**src/rtl/uart_rx_periph_pkg.sv**
```systemverilog
// Shared definitions for the UART receive peripheral: its bus window, register offsets,
// receiver states and the baud divisor floor.
package uart_rx_periph_pkg;

    localparam int ADDR_W = 32;
    localparam int DATA_W = 32;

    localparam logic [ADDR_W-1:0] UART_RX_ADDR_START = 32'h0000_0200;
    localparam logic [ADDR_W-1:0] UART_RX_ADDR_END   = 32'h0000_020F;

    localparam logic [ADDR_W-1:0] REG_DATA   = 32'h0;
    localparam logic [ADDR_W-1:0] REG_STATUS = 32'h4;
    localparam logic [ADDR_W-1:0] REG_BAUD   = 32'h8;
    localparam logic [ADDR_W-1:0] REG_CTRL   = 32'hC;

    localparam logic [15:0] BAUD_MIN = 16'd4;

    typedef enum logic [1:0] {
        ST_IDLE,
        ST_START,
        ST_DATA,
        ST_STOP
    } rx_state_e;

    function automatic logic [15:0] clamp_baud(input logic [15:0] b);
        return (b < BAUD_MIN) ? BAUD_MIN : b;
    endfunction

endpackage

```
**src/rtl/uart_rx_periph_if.sv**
```systemverilog
// Memory-mapped bus port of the UART receive peripheral.
interface uart_rx_periph_if;
    import uart_rx_periph_pkg::*;

    logic [ADDR_W-1:0] uart_r_addr_i;
    logic [ADDR_W-1:0] uart_w_addr_i;
    logic [DATA_W-1:0] uart_data_i;
    logic              uart_r_enable_i;
    logic              uart_w_enable_i;
    logic [DATA_W-1:0] uart_data_o;

    modport master (
        output uart_r_addr_i, uart_w_addr_i, uart_data_i, uart_r_enable_i, uart_w_enable_i,
        input  uart_data_o
    );

    modport slave (
        input  uart_r_addr_i, uart_w_addr_i, uart_data_i, uart_r_enable_i, uart_w_enable_i,
        output uart_data_o
    );
endinterface

```
**src/rtl/uart_rx_fifo.sv**
```systemverilog
// Byte FIFO for received characters; head is visible combinationally, pop on empty and
// push on full (without a simultaneous pop) are ignored.
module uart_rx_fifo #(
    parameter  int DEPTH = 4,
    localparam int PTR_W = $clog2(DEPTH)
) (
    input  logic           clk,
    input  logic           rst_n,
    input  logic           push_i,
    input  logic           pop_i,
    input  logic [7:0]     data_i,
    output logic [7:0]     data_o,
    output logic           full_o,
    output logic           empty_o,
    output logic [PTR_W:0] count_o
);

    logic [7:0]       mem_q [DEPTH];
    logic [PTR_W-1:0] wr_ptr_q;
    logic [PTR_W-1:0] rd_ptr_q;
    logic [PTR_W:0]   count_q;
    logic             do_push;
    logic             do_pop;

    assign empty_o = (count_q == '0);
    assign full_o  = (count_q == (PTR_W+1)'(DEPTH));
    assign do_pop  = pop_i && !empty_o;
    // A pop in the same cycle frees the slot, so a push on full still lands.
    assign do_push = push_i && (!full_o || do_pop);

    always_ff @(posedge clk) begin
        if (!rst_n) begin
            wr_ptr_q <= '0;
            rd_ptr_q <= '0;
            count_q  <= '0;
        end else begin
            if (do_push) wr_ptr_q <= wr_ptr_q + PTR_W'(1);
            if (do_pop)  rd_ptr_q <= rd_ptr_q + PTR_W'(1);
            count_q <= count_q + (PTR_W+1)'(do_push) - (PTR_W+1)'(do_pop);
        end
    end

    always_ff @(posedge clk) begin
        if (do_push) mem_q[wr_ptr_q] <= data_i;
    end

    assign data_o  = mem_q[rd_ptr_q];
    assign count_o = count_q;

endmodule

```
**src/rtl/uart_rx_periph.sv**
```systemverilog
// UART receiver (8N1, LSB first) with a receive FIFO and a small register file
// for data, status, baud divisor and interrupt enable.
module uart_rx_periph
    import uart_rx_periph_pkg::*;
#(
    parameter int CLK_DIV    = 87,
    parameter int FIFO_DEPTH = 4
) (
    input  logic                clk,
    input  logic                rst_n,
    uart_rx_periph_if.slave     bus,
    input  logic                rx,
    output logic                uart_irq_o
);

    localparam int CNT_W = $clog2(FIFO_DEPTH) + 1;

    rx_state_e         state_q, state_d;
    logic              rx_s1_q, rx_s2_q, rx_prev_q;
    logic [15:0]       baud_q, div_q, cnt_q, baud_eff;
    logic [2:0]        bit_idx_q;
    logic [7:0]        shift_q;
    logic              irq_en_q, overrun_q, frame_err_q;
    logic [DATA_W-1:0] rdata_q, rd_val;
    logic              cnt_zero, load_half, load_full, shift_en, push_byte, set_frame_err;
    logic              fifo_pop, fifo_full, fifo_empty;
    logic [7:0]        fifo_head, status_byte;
    logic [CNT_W-1:0]  fifo_count;
    logic [ADDR_W-1:0] r_off, w_off;
    logic              r_hit, w_hit, w_status, set_overrun;
    logic              unused_wdata;

    assign cnt_zero = (cnt_q == 16'd0);
    assign baud_eff = clamp_baud(baud_q);

    always_ff @(posedge clk) begin
        if (!rst_n) state_q <= ST_IDLE;
        else        state_q <= state_d;
    end

    always_comb begin
        state_d       = state_q;
        load_half     = 1'b0;
        load_full     = 1'b0;
        shift_en      = 1'b0;
        push_byte     = 1'b0;
        set_frame_err = 1'b0;
        unique case (state_q)
            ST_IDLE: if (rx_prev_q && !rx_s2_q) begin
                state_d   = ST_START;
                load_half = 1'b1;
            end
            ST_START: if (cnt_zero) begin
                if (!rx_s2_q) begin
                    state_d   = ST_DATA;
                    load_full = 1'b1;
                end else begin
                    state_d = ST_IDLE;
                end
            end
            ST_DATA: if (cnt_zero) begin
                shift_en  = 1'b1;
                load_full = 1'b1;
                if (bit_idx_q == 3'd7) state_d = ST_STOP;
            end
            ST_STOP: if (cnt_zero) begin
                state_d = ST_IDLE;
                if (rx_s2_q) push_byte     = 1'b1;
                else         set_frame_err = 1'b1;
            end
            default: state_d = ST_IDLE;
        endcase
    end

    // The divisor is latched on start entry so a BAUD write never disturbs a frame in flight.
    always_ff @(posedge clk) begin
        if (!rst_n) begin
            rx_s1_q   <= 1'b1;
            rx_s2_q   <= 1'b1;
            rx_prev_q <= 1'b1;
            div_q     <= clamp_baud(16'(CLK_DIV));
            cnt_q     <= '0;
            bit_idx_q <= '0;
            shift_q   <= '0;
        end else begin
            rx_s1_q   <= rx;
            rx_s2_q   <= rx_s1_q;
            rx_prev_q <= rx_s2_q;
            if (load_half) begin
                div_q     <= baud_eff;
                cnt_q     <= (baud_eff >> 1) - 16'd1;
                bit_idx_q <= '0;
            end else if (load_full) begin
                cnt_q <= div_q - 16'd1;
            end else if (!cnt_zero) begin
                cnt_q <= cnt_q - 16'd1;
            end
            if (shift_en) begin
                shift_q   <= {rx_s2_q, shift_q[7:1]};
                bit_idx_q <= bit_idx_q + 3'd1;
            end
        end
    end

    uart_rx_fifo #(.DEPTH(FIFO_DEPTH)) u_fifo (
        .clk     (clk),
        .rst_n   (rst_n),
        .push_i  (push_byte),
        .pop_i   (fifo_pop),
        .data_i  (shift_q),
        .data_o  (fifo_head),
        .full_o  (fifo_full),
        .empty_o (fifo_empty),
        .count_o (fifo_count)
    );

    assign r_off    = bus.uart_r_addr_i - UART_RX_ADDR_START;
    assign w_off    = bus.uart_w_addr_i - UART_RX_ADDR_START;
    assign r_hit    = bus.uart_r_enable_i && (bus.uart_r_addr_i >= UART_RX_ADDR_START)
                      && (bus.uart_r_addr_i <= UART_RX_ADDR_END);
    assign w_hit    = bus.uart_w_enable_i && (bus.uart_w_addr_i >= UART_RX_ADDR_START)
                      && (bus.uart_w_addr_i <= UART_RX_ADDR_END);
    assign w_status = w_hit && (w_off == REG_STATUS);
    assign fifo_pop = r_hit && (r_off == REG_DATA);
    // Full implies non-empty, so any same-cycle pop makes room for the new byte.
    assign set_overrun = push_byte && fifo_full && !fifo_pop;
    assign status_byte = {4'(fifo_count), frame_err_q, overrun_q, fifo_full, !fifo_empty};
    assign unused_wdata = ^bus.uart_data_i[31:16];

    always_comb begin
        rd_val = '0;
        case (r_off)
            REG_DATA:   rd_val = fifo_empty ? '0 : {24'b0, fifo_head};
            REG_STATUS: rd_val = {24'b0, status_byte};
            REG_BAUD:   rd_val = {16'b0, baud_q};
            REG_CTRL:   rd_val = {31'b0, irq_en_q};
            default:    rd_val = '0;
        endcase
    end

    always_ff @(posedge clk) begin
        if (!rst_n) begin
            baud_q      <= 16'(CLK_DIV);
            irq_en_q    <= 1'b0;
            overrun_q   <= 1'b0;
            frame_err_q <= 1'b0;
            rdata_q     <= '0;
        end else begin
            rdata_q <= r_hit ? rd_val : '0;
            if (w_hit && (w_off == REG_BAUD)) baud_q   <= bus.uart_data_i[15:0];
            if (w_hit && (w_off == REG_CTRL)) irq_en_q <= bus.uart_data_i[0];
            // A new event wins over a same-cycle clear so it is never lost.
            if (set_overrun)                          overrun_q <= 1'b1;
            else if (w_status && bus.uart_data_i[2])  overrun_q <= 1'b0;
            if (set_frame_err)                        frame_err_q <= 1'b1;
            else if (w_status && bus.uart_data_i[3])  frame_err_q <= 1'b0;
        end
    end

    assign bus.uart_data_o = rdata_q;
    assign uart_irq_o      = irq_en_q && !fifo_empty;

endmodule

```
**src/flat_wrapper.sv**
```systemverilog
// flat-port wrapper written by rule: the top's interface ports become plain ports
module uart_rx_periph_flat import uart_rx_periph_pkg::*;
#(
    parameter int CLK_DIV    = 87,
    parameter int FIFO_DEPTH = 4
)
  (clk, rst_n, rx, uart_irq_o, bus_uart_r_addr_i, bus_uart_w_addr_i, bus_uart_data_i, bus_uart_r_enable_i, bus_uart_w_enable_i, bus_uart_data_o);
  uart_rx_periph_if bus_i ();
  input  logic clk;
  input  logic rst_n;
  input  logic rx;
  output logic uart_irq_o;
  input wire logic [$bits(bus_i.uart_r_addr_i)-1:0] bus_uart_r_addr_i;
  input wire logic [$bits(bus_i.uart_w_addr_i)-1:0] bus_uart_w_addr_i;
  input wire logic [$bits(bus_i.uart_data_i)-1:0] bus_uart_data_i;
  input wire logic [$bits(bus_i.uart_r_enable_i)-1:0] bus_uart_r_enable_i;
  input wire logic [$bits(bus_i.uart_w_enable_i)-1:0] bus_uart_w_enable_i;
  output wire logic [$bits(bus_i.uart_data_o)-1:0] bus_uart_data_o;
  assign bus_i.uart_r_addr_i = bus_uart_r_addr_i;
  assign bus_i.uart_w_addr_i = bus_uart_w_addr_i;
  assign bus_i.uart_data_i = bus_uart_data_i;
  assign bus_i.uart_r_enable_i = bus_uart_r_enable_i;
  assign bus_i.uart_w_enable_i = bus_uart_w_enable_i;
  assign bus_uart_data_o = bus_i.uart_data_o;
  uart_rx_periph #(.CLK_DIV(CLK_DIV), .FIFO_DEPTH(FIFO_DEPTH)) u_core (.clk(clk), .rst_n(rst_n), .bus(bus_i), .rx(rx), .uart_irq_o(uart_irq_o));
endmodule
```
**config.mk**
```make
export PLATFORM = asap7
export DESIGN_NAME = uart_rx_periph_flat
export DESIGN_NICKNAME = d
export VERILOG_FILES = /design/src/rtl/uart_rx_periph_pkg.sv /design/src/rtl/uart_rx_periph_if.sv /design/src/rtl/uart_rx_fifo.sv /design/src/rtl/uart_rx_periph.sv /design/src/flat_wrapper.sv
export SDC_FILE = /design/constraint.sdc
export NUM_CORES = 1
export LEC_CHECK = 0
export ABC_CLOCK_PERIOD_IN_PS = 760
export BUFFER_PORTS_ARGS = -buffer_cell BUFx2_ASAP7_75t_R
export CAP_MARGIN = 20
export CORE_MARGIN = 1.2
export CORE_UTILIZATION = 57
export CORNER = WC
export DETAILED_ROUTE_END_ITERATION = 7
export PLACE_DENSITY = 0.82
export REMOVE_ABC_BUFFERS = 1
export SETUP_SLACK_MARGIN = 30.0
export SYNTH_ARGS = -nofsm -noshare
export SYNTH_HDL_FRONTEND = slang
export SYNTH_SLANG_ARGS = --single-unit
```
**constraint.sdc**
```tcl
# times in ps, capacitances in fF
create_clock -name clk -period 760 [get_ports clk]
set_input_delay 0 -clock clk [delete_from_list [all_inputs] [get_ports clk]]
set_output_delay 0 -clock clk [all_outputs]
set_load 10 [all_outputs]
```
**asap7_excerpts/config.mk**
```make
# Excerpt of asap7/config.mk
# A value set with ?= is a default, which the design's own settings replace.
export DONT_USE_CELLS          = *x1p*_ASAP7* *xp*_ASAP7*
export DONT_USE_CELLS          += SDF* ICG*
export IO_PLACER_H             ?= M4
export IO_PLACER_V             ?= M5
export MIN_ROUTING_LAYER       ?= M2
export MIN_CLK_ROUTING_LAYER   ?= M4
export MAX_ROUTING_LAYER       ?= M7
```
**asap7_excerpts/tech.lef**
```lef
# Excerpt of asap7/lef/asap7_tech_1x_201209.lef
LAYER M2
  TYPE ROUTING ;
  DIRECTION HORIZONTAL ;
  WIDTH 0.018 ;
  PITCH 0.045 0.036 ;
END M2
LAYER M3
  TYPE ROUTING ;
  DIRECTION VERTICAL ;
  PITCH 0.036 ;
  WIDTH 0.018 ;
END M3
LAYER M4
  TYPE ROUTING ;
  DIRECTION HORIZONTAL ;
  PITCH 0.048 ;
  WIDTH 0.024 ;
END M4
LAYER M5
  TYPE ROUTING ;
  DIRECTION VERTICAL ;
  PITCH 0.048 ;
  WIDTH 0.024 ;
END M5
LAYER M6
  TYPE ROUTING ;
  DIRECTION HORIZONTAL ;
  PITCH 0.064 ;
  WIDTH 0.032 ;
END M6
LAYER M7
  TYPE ROUTING ;
  DIRECTION VERTICAL ;
  PITCH 0.064 ;
  WIDTH 0.032 ;
  TYPE ROUTING ;
  DIRECTION VERTICAL ;
END M7
# Excerpt of asap7/lef/asap7sc7p5t_28_R_1x_220121a.lef
SITE asap7sc7p5t
  CLASS CORE ;
  SIZE 0.054 BY 0.270 ;
END asap7sc7p5t
```
**asap7_excerpts/setRC.tcl**
```tcl
# Excerpt of asap7/setRC.tcl
# kohm/um and fF/um, for estimates until the routed wires are extracted.
set_layer_rc -layer M2 -resistance 4.62311E-02 -capacitance 1.84542E-01
set_layer_rc -layer M3 -resistance 3.63251E-02 -capacitance 1.53955E-01
set_layer_rc -layer M4 -resistance 2.03083E-02 -capacitance 1.89434E-01
set_layer_rc -layer M5 -resistance 1.93005E-02 -capacitance 1.71593E-01
set_layer_rc -layer M6 -resistance 1.18619E-02 -capacitance 1.76146E-01
set_layer_rc -layer M7 -resistance 1.25311E-02 -capacitance 1.47030E-01
set_wire_rc -signal -resistance 3.23151E-02 -capacitance 1.73323E-01
set_wire_rc -clock -resistance 5.13971E-02 -capacitance 1.44549E-01
```
**asap7_excerpts/cells.lib**
```liberty
/* Excerpt of the cell library that the flow read, with its values unchanged. Cells: for some kinds
   of gate, the type with the most instances after synthesis (run 1). It also covers part of the
   worst setup path after layout (run 1). Delay tables are given for some arcs of that path, cut to
   the rows and columns near its slews and loads. Where several tables fit an arc's edges, the
   slowest sets its delay; tables that set no delay on this path are left out. All files have the
   units and conditions of the first. Other cells, attributes and tables are omitted. */
/* asap7/lib/NLDM/asap7sc7p5t_AO_RVT_SS_nldm_211120.lib.gz */
library (asap7sc7p5t_AO_RVT_SS_nldm_211120) {
  delay_model : table_lookup;
  capacitive_load_unit (1,ff);
  leakage_power_unit : "1pW";
  time_unit : "1ps";
  voltage_unit : "1V";
  nom_temperature : 100;
  nom_voltage : 0.63;
  operating_conditions (PVT_0P63V_100C) {
    process : 1;
    temperature : 100;
    voltage : 0.63;
  }
  lu_table_template (delay_template_7x7_x1) {
    variable_1 : input_net_transition;
    variable_2 : total_output_net_capacitance;
  }
  cell (AO221x1_ASAP7_75t_R) {
    area : 0.1458;
    pin (Y) {
      direction : output;
      function : "(A1 * A2) + (B1 * B2) + (C)";
      timing () {
        related_pin : "C";
        timing_sense : positive_unate;
        timing_type : combinational;
        when : "(A1 * !A2 * !B1 * !B2)";
        cell_rise (delay_template_7x7_x1) {
          index_1 ("10, 20");
          index_2 ("0.72, 1.44, 2.88, 5.76");
          values ( \
            "27.0407, 32.1572, 41.822, 60.3533", \
            "30.7377, 35.8764, 45.4425, 64.0635" \
          );
        }
      }
    }
    pin (A1) {
      direction : input;
      capacitance : 0.437155;
    }
    pin (A2) {
      direction : input;
      capacitance : 0.404668;
    }
    pin (B1) {
      direction : input;
      capacitance : 0.483656;
    }
    pin (B2) {
      direction : input;
      capacitance : 0.451061;
    }
    pin (C) {
      direction : input;
      capacitance : 0.447895;
    }
  }
}
/* asap7/lib/NLDM/asap7sc7p5t_INVBUF_RVT_SS_nldm_220122.lib.gz */
library (asap7sc7p5t_INVBUF_RVT_SS_nldm_211120) {
  cell (BUFx2_ASAP7_75t_R) {
    area : 0.0729;
    leakage_power () {
      value : 1885.9;
    }
    pin (Y) {
      direction : output;
      function : "A";
    }
    pin (A) {
      direction : input;
      capacitance : 0.5065;
    }
  }
}
/* asap7/lib/NLDM/asap7sc7p5t_OA_RVT_SS_nldm_211120.lib.gz */
library (asap7sc7p5t_OA_RVT_SS_nldm_211120) {
  lu_table_template (delay_template_7x7_x1) {
    variable_1 : input_net_transition;
    variable_2 : total_output_net_capacitance;
  }
  cell (OA21x2_ASAP7_75t_R) {
    area : 0.10206;
    pin (Y) {
      direction : output;
      function : "(A1 * B) + (A2 * B)";
      timing () {
        related_pin : "A2";
        timing_sense : positive_unate;
        timing_type : combinational;
        cell_rise (delay_template_7x7_x1) {
          index_1 ("10, 20");
          index_2 ("1.44, 2.88");
          values ( \
            "31.1378, 36.9426", \
            "34.4244, 40.1702" \
          );
        }
      }
    }
    pin (A1) {
      direction : input;
      capacitance : 0.513005;
    }
    pin (A2) {
      direction : input;
      capacitance : 0.542924;
    }
    pin (B) {
      direction : input;
      capacitance : 0.531608;
    }
  }
}
/* asap7/lib/NLDM/asap7sc7p5t_SEQ_RVT_SS_nldm_220123.lib */
library (asap7sc7p5t_SEQ_RVT_SS_nldm_220123) {
  cell (DFFHQNx1_ASAP7_75t_R) {
    area : 0.2916;
    leakage_power () {
      value : 3148.24;
    }
    pin (QN) {
      direction : output;
      function : "IQN";
    }
    pin (CLK) {
      direction : input;
      capacitance : 0.446638;
    }
    pin (D) {
      direction : input;
      capacitance : 0.524726;
    }
    ff (IQN,IQNN) {
      clocked_on : "CLK";
      next_state : "!D";
    }
  }
}
/* asap7/lib/NLDM/asap7sc7p5t_SIMPLE_RVT_SS_nldm_211120.lib.gz */
library (asap7sc7p5t_SIMPLE_RVT_SS_nldm_211120) {
  lu_table_template (delay_template_7x7_x1) {
    variable_1 : input_net_transition;
    variable_2 : total_output_net_capacitance;
  }
  cell (AND4x1_ASAP7_75t_R) {
    area : 0.10206;
    pin (Y) {
      direction : output;
      function : "(A * B * C * D)";
      timing () {
        related_pin : "B";
        timing_sense : positive_unate;
        timing_type : combinational;
        cell_rise (delay_template_7x7_x1) {
          index_1 ("20, 40, 80");
          index_2 ("2.88, 5.76, 11.52");
          values ( \
            "62.1317, 81.7258, 119.025", \
            "66.75, 86.3224, 123.52", \
            "75.4826, 95.1994, 132.571" \
          );
        }
      }
    }
    pin (A) {
      direction : input;
      capacitance : 0.553061;
    }
    pin (B) {
      direction : input;
      capacitance : 0.510941;
    }
    pin (C) {
      direction : input;
      capacitance : 0.507309;
    }
    pin (D) {
      direction : input;
      capacitance : 0.526481;
    }
  }
  cell (NAND2x1_ASAP7_75t_R) {
    area : 0.08748;
    leakage_power () {
      value : 1019.9;
    }
    pin (Y) {
      direction : output;
      function : "(!A) + (!B)";
      timing () {
        related_pin : "A";
        timing_sense : negative_unate;
        timing_type : combinational;
        cell_rise (delay_template_7x7_x1) {
          index_1 ("80, 160, 320");
          index_2 ("2.88, 5.76");
          values ( \
            "56.3233, 75.6876", \
            "76.6312, 102.907", \
            "104.887, 140.586" \
          );
        }
      }
    }
    pin (A) {
      direction : input;
      capacitance : 0.924899;
    }
    pin (B) {
      direction : input;
      capacitance : 0.924444;
    }
  }
  cell (OR2x2_ASAP7_75t_R) {
    area : 0.08748;
    pin (Y) {
      direction : output;
      function : "(A) + (B)";
      timing () {
        related_pin : "B";
        timing_sense : positive_unate;
        timing_type : combinational;
        cell_rise (delay_template_7x7_x1) {
          index_1 ("20, 40, 80, 160");
          index_2 ("2.88, 5.76");
          values ( \
            "36.2329, 45.9611", \
            "43.1584, 52.8576", \
            "53.9155, 63.707", \
            "69.0003, 79.1139" \
          );
        }
      }
    }
    pin (A) {
      direction : input;
      capacitance : 0.473034;
    }
    pin (B) {
      direction : input;
      capacitance : 0.486821;
    }
  }
}
```
# Word level (Yosys, flattened, before mapping)

Memory sizes are Yosys's and may differ from the RTL's. A register that Yosys moved wholly into a read port is not among the register bits.
Cells that the tools add are included.

Flip-flop bits (word level): 106
Memory bits (writable): 32
Input port bits: 101
Output and inout port bits: 33
Logic and storage cells: 113
Memories: 1

Memory list:

| name                | words | bits a word | rd ports | clocked after Yosys merged registers in | wr ports | RTL line           | source |
|---|---|---|---|---|---|---|---|
| u_core.u_fifo.mem_q | 4     | 8           | 1        | 1                                       | 1        | uart_rx_fifo.sv:18 | `logic [7:0] mem_q [DEPTH];` |

Add/sub/neg operators: 10
Order comparisons: 5
Equal/unequal tests: 17
Mux-type cells: 34
Reduce and logical (&&, ||, !) cells: 30

Operator list:

| operator                                                            | number |
|---|---|
| equality test 32 x 4 -> 1 bit, second input constant                | 4 |
| case mux 32 bit (4 select lines)                                    | 1 |
| equality test 32 x 3 -> 1 bit, second input constant                | 2 |
| greater-or-equal comparator 32 x 10 -> 1 bit, second input constant | 2 |
| <= comparator 32 x 10 -> 1 bit, second input constant               | 2 |
| 2-to-1 mux 16 bit                                                   | 4 |
| subtractor 32 x 10 -> 32 bit, second input constant                 | 2 |
| logical NOT 32 bit                                                  | 1 |
| subtractor 16 x 1 -> 16 bit, second input constant                  | 2 |
| logical AND 1 bit                                                   | 16 |
| logical NOT 16 bit                                                  | 1 |
| < comparator 16 x 3 -> 1 bit, second input constant                 | 1 |
| 2-to-1 mux 1 bit                                                    | 16 |
| 2-to-1 mux 2 bit                                                    | 8 |
| subtractor 15 x 1 -> 16 bit, second input constant                  | 1 |
| != test 2 x 1 -> 1 bit, second input constant                       | 5 |
| 2-to-1 mux 8 bit                                                    | 1 |
| case mux 2 bit (4 select lines)                                     | 1 |
| equality test 3 bit, second input constant                          | 2 |
| 2-to-1 mux 3 bit                                                    | 2 |
| nonzero test 2 bit                                                  | 3 |
| AND reduction 5 bit                                                 | 1 |
| adder 2 x 1 -> 2 bit, second input constant                         | 2 |
| equality test 2 bit, second input constant                          | 2 |
| 11 further kinds                                                    | 14 |

# Depth between registers and ports, before layout

Gate-level depths: netlist (run 1).

Word-level depth: 9
Mapped depth: 12
Depth with buffers taken out: 12

# Hierarchy

From an unflattened synthesis (run 1), not the netlist that was laid out.

Cell total of the unflattened synthesis: 747
Area, all modules: 93.137 µm²

Modules (own cells, without submodules):

| module         | times used | cells each | area an instance (µm²) |
|---|---|---|---|
| uart_rx_periph | 1          | 523        | 64.560 |
| uart_rx_fifo   | 1          | 224        | 28.577 |

# Worst setup path before layout (run 1)

Ideal clock, no wire load.

Path type: register to register
Start point: reg u_core.state_q[1]
End point: reg u_core.cnt_q[14]
Data arrival time: 591.6 ps
Required time: 751.4 ps
Setup slack: 159.8 ps
Cell stages (with the launch flop): 12
Buffers on the path: 2
Cell sequence: DFFHQNx1 -> BUFx2 -> NAND2x1 -> OR2x2 -> AO211x2 -> BUFx2 -> AND3x1 -> AO221x1 -> AND5x1 -> AND5x1 -> XNOR2x2 -> AND2x2

Cells in the longest elaborated chain, start to end: 4
Elaborated cells on any way between the ends: 8
Classes of those cells: eq/ne: 3; mux: 4; reduce/logical: 1

Ends and longest elaborated chain:

| item                                                                | RTL line             | source |
|---|---|---|
| start, declared                                                     | uart_rx_periph.sv:18 | `rx_state_e state_q, state_d;` |
| start signal, assigned                                              | uart_rx_periph.sv:38 | `else state_q <= state_d;` |
| equality test 2 bit or equality test 2 x 1 -> 1 bit (tied branches) | uart_rx_periph.sv:48 | `unique case (state_q)` |
| case mux 1 bit (2 select lines)                                     | uart_rx_periph.sv:48 |  |
| 2-to-1 mux 16 bit                                                   | uart_rx_periph.sv:93 | `end else if (load_full) begin` |
| 2-to-1 mux 16 bit                                                   | uart_rx_periph.sv:89 | `if (load_half) begin` |
| end signal, assigned                                                | uart_rx_periph.sv:91 | `cnt_q <= (baud_eff >> 1) - 16'd1;` |
| end signal, assigned                                                | uart_rx_periph.sv:94 | `cnt_q <= div_q - 16'd1;` |
| end signal, assigned                                                | uart_rx_periph.sv:96 | `cnt_q <= cnt_q - 16'd1;` |
| end, declared                                                       | uart_rx_periph.sv:20 | `logic [15:0] baud_q, div_q, cnt_q, baud_eff;` |

Parallel ways exist; a longest one is shown, timed or not.
A chain may end at the register's enable or synchronous reset.

# Final worst setup path (run 1)

Start point: reg u_core.state_q[1]
End point: reg u_core.cnt_q[15]

The elaborated chain is that of the path after synthesis.

# The excerpt's cells in the synthesized netlist (run 1)

Instances and area:

| cell type                     | number | area (µm²) |
|---|---|---|
| DFFHQNx1                      | 124    | 36.158 |
| NAND2x1                       | 84     | 7.348 |
| BUFx2                         | 79     | 5.759 |
| OA21x2                        | 76     | 7.757 |
| AND4x1                        | 14     | 1.429 |
| OR2x2                         | 14     | 1.225 |
| AO221x1                       | 13     | 1.895 |
| types not in the excerpt (30) | 348    | 33.097 |
| total                         | 752    | 94.668 |

# Slew, load and delay along the final worst setup path (run 1)

Extracted parasitics: loads include the wires, and delays are computed at the effective capacitance, not at the whole load.

Path type: register to register
Clock arrival at the launching flip-flop: 122.1 ps

Arc by arc:

| cell type | timing arc | transitions  | input wire delay (ps) | input slew (ps) | fanout | load capacitance (fF) | cell delay (ps) |
|---|---|---|---|---|---|---|---|
| DFFHQNx1  | CLK -> QN  | rise -> fall | 0.0                   | 21.7            | 8      | 5.41                  | 112.6 |
| NAND2x1   | A -> Y     | fall -> rise | 0.8                   | 81.3            | 4      | 3.06                  | 57.8 |
| OR2x2     | B -> Y     | rise -> rise | 0.2                   | 66.7            | 4      | 3.47                  | 52.3 |
| AO211x2   | A2 -> Y    | rise -> rise | 0.2                   | 35.0            | 16     | 11.02                 | 78.6 |
| AND3x1    | C -> Y     | rise -> rise | 3.7                   | 92.5            | 1      | 0.56                  | 47.4 |
| AO221x1   | C -> Y     | rise -> rise | 0.0                   | 19.4            | 3      | 2.69                  | 43.8 |
| AND4x1    | B -> Y     | rise -> rise | 0.1                   | 49.9            | 9      | 6.04                  | 89.9 |
| AND3x1    | C -> Y     | rise -> rise | 0.8                   | 98.9            | 6      | 5.66                  | 84.4 |
| OA211x2   | C -> Y     | rise -> rise | 0.8                   | 91.9            | 1      | 0.63                  | 51.3 |
| OA21x2    | A2 -> Y    | rise -> rise | 0.1                   | 19.8            | 1      | 0.56                  | 30.8 |

Data arrival time: 777.8 ps
Required time: 860.8 ps
Setup slack: 83.0 ps

==> results of run 1 <==
registers in the layout (all words and copies together), names as in the netlist, named ones only:
name,flops
u_core.u_fifo.mem_q,32
u_core.baud_q,16
u_core.bus.uart_data_o,16
u_core.cnt_q,16
u_core.div_q,16
u_core.shift_q,8
u_core.bit_idx_q,3
u_core.u_fifo.count_o,3
u_core.state_q,2
u_core.u_fifo.rd_ptr_q,2
u_core.u_fifo.wr_ptr_q,2
u_core.frame_err_q,1
u_core.irq_en_q,1
u_core.overrun_q,1
u_core.rx_prev_q,1
u_core.rx_s1_q,1
u_core.rx_s2_q,1
worst min-delay path: stages:
cell and delay [ps]:
BUFx2 19, BUFx2 22, BUFx2 23, OA211x2 35, BUFx2 25
layout by cell type, fill, tap and decap left out, drive strengths merged, types with 26 or more instances in the layout:
cell type  netlist  final
INV             75     82
OA211           41     41
OR3             33     33
DFFHQN         124    124
NOR2            33     33
BUF             83    205
AND2            36     36
NAND2           84     84
AO21            26     26
OA21            76     76
worst paths after layout:
| kind | start | cells after the start | slack [ps] | to |
|---|---|---|---|---|
| max | u_core.state_q[1] | 9 | 83 | u_core.cnt_q[15] |
| min | bus_uart_data_i[13] | 5 | 3 | u_core.baud_q[13] |
| max reg2reg | u_core.state_q[1] | 9 | 83 | u_core.cnt_q[15] |
| min reg2reg | u_core.rx_s1_q | 1 | 72 | u_core.rx_s2_q |
per-layer routing:
| layer | vias to the layer above | GRT usage, % | part of all wire, % |
|---|---|---|---|
| M7 | - | 0 | 0 |
| M6 | 0 | 0 | 0 |
| M5 | 0 | 3.18 | 5.3 |
| M4 | 107 | 3.32 | 8.3 |
| M3 | 407 | 23.4 | 52 |
| M2 | 3744 | 21.1 | 34 |
| M1 | 2802 | - | - |
power by group through the flow:
stage | Combinational [µW] | Sequential, µW | Clock, µW
after global routing | 156 | 189 | 192
after floorplan | 126 | 192 | 0
after global placement | 143 | 193 | 0
after detailed placement | 145 | 194 | 0
final | 150 | 188 | 186
after CTS | 149 | 188 | 186
cell families (layout without fill, tap and decap cells):
group / count (synthesis) / after routing / synth area share [%]
adders and majority gates: 1 / 1 / 0.216
buffers and inverters: 158 / 288 / 10.4
DFF: 124 / 124 / 38.2
AOI/OAI and AO/OA: 179 / 179 / 21.6
and+or+nand+nor: 275 / 275 / 27.2
xor gates and xnor gates: 14 / 14 / 2.39
other: 1 / 16 / 0.0462
through the flow:
step | hold slack, ps | cells | power (µW)
floorplan | -8.23 | 684 | 317
global placement | 44.0 | 888 | 336
detailed placement | 44.7 | 888 | 339
CTS | 0.835 | 990 | 524
global route | 1.01 | 991 | 537
finish | 3.44 | 991 | 525
layout make-up:
cell class                 count  area (µm²)  area share (%)
multi-input combinational    469        48.6            43.8
sequential                   124        36.2            32.6
timing repair buffer         181        13.2            11.9
clock buffer                  24        5.23            4.72
inverter                      75        3.28            2.96
tap                           94        2.74            2.47
clock inverter                 8       0.962           0.868
tie                           16       0.700           0.631
==> metrics, run 1 <==
Die H=15.3 µm; Clk Latency, worst-skew pair=125 ps; Async SR Flop Fraction=0%; drc violations=0; Via Count=7060; maxcap violations=0; Avg Cell Area, Syn=0.126 µm²; largest net degree at the start of global routing=38; Comb power frac=28.6%; internal power=378 µW; Hold Path Class=input pin to flip-flop; setup slack after layout=83.0 ps; fraction of layout cells with a size suffix above 1=46.5%; I/O Buffers=101; post-DR wirelength/cell=2.02 µm; area leader, netlist=DFFHQNx1; crit path time final=677 ps; Critical Path Most Common Cell=AND3x1; Layout area overhead=17.1%; most frequent cells after synthesis=DFFHQNx1, NAND2x1, BUFx2; critical path fanouts, max=16; Layout fillers=740; drt first pass iters=4; dominant cells by area after synthesis=DFFHQNx1, OA21x2, NAND2x1; Num CTS Buffers=17; clock network fraction of total power=35.5%; hpwl dp=1.42 mm; diode count=0; Net Switching=146 µW; clock-pin transition on the worst setup and hold timing paths=24 ps; Worst Clk Skew=9.59 ps; status=completed; Final Max Slew Viols=0; fin crit share=89.1%; Synth Instances=752; Die ar.=234 µm²; wl on M2=676 µm; first-pass GRT wire length=3.18 mm; leakage=1.51 µW; critical path data required time=861 ps; pwr dens=4730 nW/µm²; register share of total power=35.9%; root buf cell=BUFx4; final wirelength=2.00 mm; Final setup viols=0; IO Count=134; Setup TNS Final=0 ps; grt total ovfl=0; Slew @ Worst Pin=248 ps; count leader, synth=DFFHQNx1; Initial Util=58.3%; #FFs+latches synth=124; M3 WL=1.05 mm; Switching Share=27.7%; vias in the first global route=6969; First DRT Iteration DRCs=187; CTS sink cnt=124; Place WS=91.4 ps; WP buf/inv=0; top_reg_cell synth=DFFHQNx1; fin util=68.3%; Post-DP Area=99.5 µm²; Worst slew margin=22.4%; post-CTS setup buffer count=0; H-tree Lvls=4; WS Path Type=flip-flop to flip-flop; core area=162 µm²; Cell variety after synth=37; routed wire length on M4=167 µm; slowest stage delay, CP=113 ps; worst path arrival time=778 ps; GPL Wtd Cong=0.546; sequential area share after synthesis=38.2%; CP Cell Sequence=NAND2x1, OR2x2, AO211x2, AND3x1, AO221x1, AND4x1, AND3x1, OA211x2, OA21x2; Post-DRT Antenna Nets=0; synthesized cell area=94.7 µm²; final hold vios=0; RSZ-0062 raised after global routing=false; final instance area=111 µm²; row count=47; synth warn=1; CTS tree=done; share of the synthesized area in the top cell type=38.2%; # hold bufs at CTS=70; worst vdd ir=0.00194 V; Critical-path top delay cell=DFFHQNx1; Chip Width=15.3 µm; CP top delay family=simple AND/OR/NAND/NOR gates; nets=986; Startpoint Class=flip-flop; GR Util All Layers=10.6%; vias per cell=7.12; Critical Path End Type=flip-flop; post-cts gate resize count=0; Peak Freq=1.48 GHz; clk buf depth=2
Note: power is estimated with default switching activity, not from simulation.
==> run 2, diff against run 1 <==
Settings changed: SYNTH_HIERARCHICAL set to 1, SYNTH_MINIMUM_KEEP_SIZE set to 0.
==> metrics, run 2 <==
status=completed (unchanged); max reg flops=32 (unchanged); pwr dens=4870 nW/µm² (was 4730 nW/µm²); final hold vios=0 (unchanged); drt first pass iters=4 (unchanged); multi-input logic area=47.0 µm² (was 48.6 µm²); Layout fillers=689 (was 740); Avg Cell Area, Syn=0.125 µm² (was 0.126 µm²); R2R cell count=9 (unchanged); I/O Buffers=101 (unchanged); largest net degree at the start of global routing=33 (was 38); drc violations=0 (unchanged); Critical-path top delay cell=DFFHQNx1 (unchanged); CTS sink cnt=124 (unchanged); Startpoint Class=flip-flop (unchanged); post-cts gate resize count=0 (unchanged); wl on M2=712 µm (was 676 µm); final wirelength=2.07 mm (was 2.00 mm); nets=994 (was 986); fin crit share=87.1% (was 89.1%); Peak Freq=1.51 GHz (was 1.48 GHz); Worst Clk Skew=10.5 ps (was 9.59 ps); Critical Path End Type=flip-flop (unchanged); Hold Path Class=input pin to flip-flop (unchanged); Slew @ Worst Pin=289 ps (was 248 ps); critical path fanouts, max=23 (was 16); Min-Delay Startpoint=bus_uart_data_i[12] (was bus_uart_data_i[13]); Power Total=538 µW (was 525 µW); M3 WL=1.05 mm (unchanged); dominant cells by area after synthesis=DFFHQNx1, OA21x2, BUFx2 (was DFFHQNx1, OA21x2, NAND2x1); Clk Latency, worst-skew pair=126 ps (was 125 ps); area leader, netlist=DFFHQNx1 (unchanged); most frequent cells in the layout=BUFx2, DFFHQNx1, INVx1 (was BUFx2, DFFHQNx1, NAND2x1); row count=46 (was 47); GR Util All Layers=10.8% (was 10.6%); worst path arrival time=764 ps (was 778 ps); grt total ovfl=0 (unchanged); Die ar.=230 µm² (was 234 µm²); First DRT Iteration DRCs=151 (was 187); WS Path Type=flip-flop to flip-flop (unchanged); GPL Wtd Cong=0.583 (was 0.546); CTS tree=done (unchanged); IO Count=134 (unchanged); slowest stage delay, CP=114 ps (was 113 ps); core area=158 µm² (was 162 µm²); Num CTS Buffers=17 (unchanged); H-tree Lvls=4 (unchanged); Initial Util=59.1% (was 58.3%); leakage=1.53 µW (was 1.51 µW); fin util=70.1% (was 68.3%); post-CTS setup buffer count=0 (unchanged); count leader, synth=DFFHQNx1 (unchanged); Layout area overhead=18.6% (was 17.1%); clock-pin transition on the worst setup and hold timing paths=22 ps (was 24 ps); most frequent cells after synthesis=DFFHQNx1, INVx1, BUFx2 (was DFFHQNx1, NAND2x1, BUFx2); CP Cell Sequence=INVx1, OR3x1, BUFx3, OR2x2, AND4x1, AND3x1, AND4x1, AND3x1, OA21x2 (was NAND2x1, OR2x2, AO211x2, AND3x1, AO221x1, AND4x1, AND3x1, OA211x2, OA21x2); commonest non-fill, non-tap cell in the layout=BUFx2 (unchanged); routed wire length on M4=185 µm (was 167 µm); Setup TNS Final=0 ps (unchanged); Via Count=7173 (was 7060); Cell variety after synth=38 (was 37); worst r2r src=u_core/state_q[0] (was u_core.state_q[1]); post-DR wirelength/cell=2.08 µm (was 2.02 µm); Hold Slack=5.17 ps (was 3.44 ps); Post-DRT Antenna Nets=0 (unchanged); crit path from=u_core/state_q[0] (was u_core.state_q[1]); Final setup viols=0 (unchanged); fraction of layout cells with a size suffix above 1=45.7% (was 46.5%); synthesized cell area=93.1 µm² (was 94.7 µm²); vias in the first global route=6878 (was 6969); worst vdd ir=0.00236 V (was 0.00194 V); first-pass GRT wire length=3.22 mm (was 3.18 mm); share of the synthesized area in the top cell type=38.8% (was 38.2%); Chip Width=15.2 µm (was 15.3 µm); clk buf depth=2 (unchanged); #FFs+latches synth=124 (unchanged); hpwl dp=1.39 mm (was 1.42 mm); synth warn=34 (was 1); sequential cell area=36.2 µm² (about the same); Die H=15.2 µm (was 15.3 µm); vias per cell=7.19 (was 7.12); sequential area share after synthesis=38.8% (was 38.2%); Synth Instances=747 (was 752); Async SR Flop Fraction=0% (unchanged); maxcap violations=0 (unchanged); crit path time final=662 ps (was 677 ps); diode count=0 (unchanged); critical path data required time=863 ps (was 861 ps); RSZ-0062 raised after global routing=false (unchanged); Final Max Slew Viols=0 (unchanged); WHS Path Cells=5 (unchanged); root buf cell=BUFx4 (unchanged); Reg with most FFs=u_core/u_fifo/mem_q (was u_core.u_fifo.mem_q); Worst slew margin=9.56% (was 22.4%); top_reg_cell synth=DFFHQNx1 (unchanged); # hold bufs at CTS=80 (was 70)
## run 2: cell count changes after synthesis, sizes merged, moves of 6 or more
cell,change
OR3,-10
AO21,+34
AND3,+11
OA222,-6
OR5,-7
NAND2,-24
OA21,-13
OR4,-12
INV,+13
AND4,+6
AO22,+7
## run 2: metal layers
layer	up-vias	part of all wire (%)	GRT usage (%)
M1	2780	-	-
M2	3782	34	21.6
M3	501	51	22.6
M4	110	8.9	3.97
M5	0	5.9	4.05
M6	0	0	0
M7	-	0	0
## run 2: power breakdown
group          internal [µW]  leakage (µW)  total, µW  switching, µW
clock                    123         0.122        187           64.0
sequential               180         0.327        190           9.50
combinational           85.8          1.08        161           73.9
## run 2: kinds of logic (layout without fill, tap and decap cells)
logic type | count (synthesis) | in the layout | synth area share (%)
AOI/OAI and AO/OA | 202 | 202 | 23.7
xor gates and xnor gates | 15 | 15 | 2.58
adders and majority gates | 1 | 1 | 0.219
buffers and inverters | 169 | 312 | 10.7
DFF | 124 | 124 | 38.8
other | 1 | 16 | 0.0470
and+or+nand+nor | 235 | 235 | 24.0
## run 2: metrics by stage
step	setup slack, ps	instances	cell area [µm²]
2_1_floorplan	69.9	681	87.7
3_3_place_gp	45.6	879	98.2
3_5_place_dp	37.3	879	98.2
4_1_cts	103	991	110
5_1_grt	78.3	997	110
6_report	98.4	997	110
## run 2: worst max-delay path: cells and delay by family (launching register included)
family	cells	cell delay [ps]
and+or+nand+nor	6	359
buffers and inverters	2	132
DFF	1	114
AOI/OAI and AO/OA	1	31
## run 2: final cells by class
class                   count  share of cell area, %
well taps                  92                   2.43
clock buffers              27                   5.10
flip-flops and latches    124                   32.8
multi-input cells         453                   42.5
repair buffers            192                   12.7
tie cells                  16                  0.634
clock inverters             5                  0.356
inverters                  88                   3.51
## run 2: path summary, 6_finish.rpt
| check | to | slack, ps |
|---|---|---|
| setup reg to reg | u_core/cnt_q[15] | 98 |
| setup / recovery | u_core/cnt_q[15] | 98 |
| hold reg to reg | u_core/rx_s2_q | 64 |
| hold / removal | u_core/baud_q[12] | 5 |
==> run 3, diff against run 2 <==
Settings changed: PLACE_DENSITY 0.82 to 0.9.
==> metrics, run 3 (synthesis gave the netlist of run 2 again) <==
Min-Delay Startpoint=bus_uart_data_i[13] (was bus_uart_data_i[12]); pwr dens=4850 nW/µm² (was 4870 nW/µm²); critical path fanouts, max=21 (was 23); Slew @ Worst Pin=239 ps (was 289 ps); CTS tree=done (unchanged); diode count=0 (unchanged); final wirelength=2.19 mm (was 2.07 mm); Startpoint Class=flip-flop (unchanged); most frequent cells in the layout=BUFx2, DFFHQNx1, INVx1 (unchanged); WHS Endpoint=u_core/baud_q[13] (was u_core/baud_q[12]); First DRT Iteration DRCs=147 (was 151); critical path data required time=876 ps (was 863 ps); internal power=384 µW (was 389 µW); WS Path Type=flip-flop to flip-flop (unchanged); Chip Width=15.2 µm (unchanged); Layout area overhead=18.2% (was 18.6%); Comb power frac=30.0% (was 29.9%); Num CTS Buffers=17 (unchanged); maxcap violations=0 (unchanged); nets=990 (was 994); grt total ovfl=0 (unchanged); CTS sink cnt=124 (unchanged); Via Count=7418 (was 7173); Critical Path End Type=flip-flop (unchanged); routed wire length on M4=254 µm (was 185 µm); Initial Util=59.1% (unchanged); IO Count=134 (unchanged); commonest non-fill, non-tap cell in the layout=BUFx2 (unchanged); core area=158 µm² (unchanged); Worst Clk Skew=8.59 ps (was 10.5 ps); Clk Latency, worst-skew pair=124 ps (was 126 ps); status=completed (unchanged); post-DR wirelength/cell=2.21 µm (was 2.08 µm); Reg-to-Reg End=u_core/cnt_q[14] (was u_core/cnt_q[15]); Setup TNS Final=0 ps (unchanged); R2R cell count=9 (unchanged); drc violations=0 (unchanged); Net Switching=148 µW (was 147 µW); drt first pass iters=4 (unchanged); post-cts gate resize count=0 (unchanged); fin util=69.8% (was 70.1%); worst vdd ir=0.00155 V (was 0.00236 V); GR Util All Layers=11.5% (was 10.8%); worst r2r src=u_core/state_q[0] (unchanged); crit path time final=677 ps (was 662 ps); worst path arrival time=792 ps (was 764 ps); Final Max Slew Viols=0 (unchanged); Die H=15.2 µm (unchanged); fraction of layout cells with a size suffix above 1=45.5% (was 45.7%); vias in the first global route=6897 (was 6878); r2r setup slk=83 ps (was 98 ps); I/O Buffers=101 (unchanged); WHS Path Cells=5 (unchanged); RSZ-0062 raised after global routing=false (unchanged); crit path from=u_core/state_q[0] (unchanged); wl on M2=697 µm (was 712 µm); Final setup viols=0 (unchanged); H-tree Lvls=4 (unchanged); Inst Count DP=881 (was 879); root buf cell=BUFx4 (unchanged); fin crit share=89.0% (was 87.1%); GPL Wtd Cong=0.559 (was 0.583); max reg flops=32 (unchanged); clk buf depth=2 (unchanged); Switching Share=27.7% (was 27.4%); row count=46 (unchanged); clock network fraction of total power=34.4% (was 34.7%); M3 WL=1.10 mm (was 1.05 mm); Die ar.=230 µm² (unchanged); CP Cell Sequence=INVx1, OR3x1, BUFx6f, AO32x1, OA21x2, AND5x2, AND4x1, XNOR2x2, AND2x4 (was INVx1, OR3x1, BUFx3, OR2x2, AND4x1, AND3x1, AND4x1, AND3x1, OA21x2); Critical-path top delay cell=DFFHQNx1 (unchanged); Worst slew margin=25.3% (was 9.56%); Reg with most FFs=u_core/u_fifo/mem_q (unchanged); Peak Freq=1.48 GHz (was 1.51 GHz); first-pass GRT wire length=3.36 mm (was 3.22 mm); leakage=1.52 µW (was 1.53 µW); Post-DRT Antenna Nets=0 (unchanged); slowest stage delay, CP=114 ps (about the same); final hold vios=0 (unchanged); register share of total power=35.6% (was 35.3%); hpwl dp=1.38 mm (was 1.39 mm); Hold Path Class=input pin to flip-flop (unchanged); largest net degree at the start of global routing=42 (was 33); vias per cell=7.47 (was 7.19); clock-pin transition on the worst setup and hold timing paths=21 ps (was 22 ps); Layout Cells excl Fill=993 (was 997)
-- run 3: what timing repair did --
| action | CTS | global route |
|---|---|---|
| setup buffers | 0 | 0 |
| hold endpoints to repair | 55 | 1 |
| hold buffers | 79 | 1 |
-- run 3: worst max path at each step --
stage / slack [ps] / cells past startpoint / endpoint
6_report: 83 / 9 / u_core/cnt_q[14]
3_5_place_dp: 38 / 14 / u_core/u_fifo/count_o[2]
5_1_grt: 65 / 9 / u_core/cnt_q[15]
3_3_place_gp: 43 / 14 / u_core/u_fifo/count_o[2]
4_1_cts: 91 / 9 / u_core/cnt_q[14]
2_1_floorplan: 70 / 13 / u_core/u_fifo/count_o[2]
-- run 3: critical path: cells and delay by family (launching register included) --
family	cells	cell delay, ps
compound gates	2	105
xor+xnor	1	61
buf+inv	2	117
flops	1	114
simple gates	4	268
-- run 3: per-stage QoR --
| step | setup WS (ps) | total power [µW] | hold WS [ps] | instance area (µm²) |
|---|---|---|---|---|
| global route | 64.7 | 546 | 0.489 | 110 |
| detailed placement | 38.1 | 349 | 42.2 | 98.4 |
| finish | 83.5 | 534 | 5.41 | 110 |
| CTS | 91.3 | 531 | 0.0556 | 110 |
| global placement | 43.3 | 347 | 41.5 | 98.4 |
| floorplan | 69.9 | 328 | -8.23 | 87.7 |
-- run 3: layout make-up --
cell class,instances,area (µm²)
Inverter,88,3.88
Timing Repair Buffer,188,13.8
Fill cell,629,47.6
Tie cell,16,0.700
Sequential cell,124,36.2
Clock inverter,5,0.423
Clock buffer,27,5.44
Tap cell,92,2.68
Multi-Input combinational cell,453,47.0
-- run 3: power groups by stage --
stage / Sequential, µW / Clock, µW / Combinational (µW)
finish: 190 / 183 / 160
global route: 191 / 189 / 166
CTS: 190 / 182 / 158
detailed placement: 195 / 0 / 154
global placement: 195 / 0 / 152
floorplan: 193 / 0 / 135
-- run 3: layer usage --
layer / global-route usage (%) / up-vias / part of all wire, %
M2: 23.1 / 3898 / 32
M1: - / 2772 / -
M3: 24.0 / 630 / 50
M7: 0 / - / 0
M6: 0 / 0 / 0
M5: 5.00 / 0 / 6.3
M4: 4.07 / 118 / 12
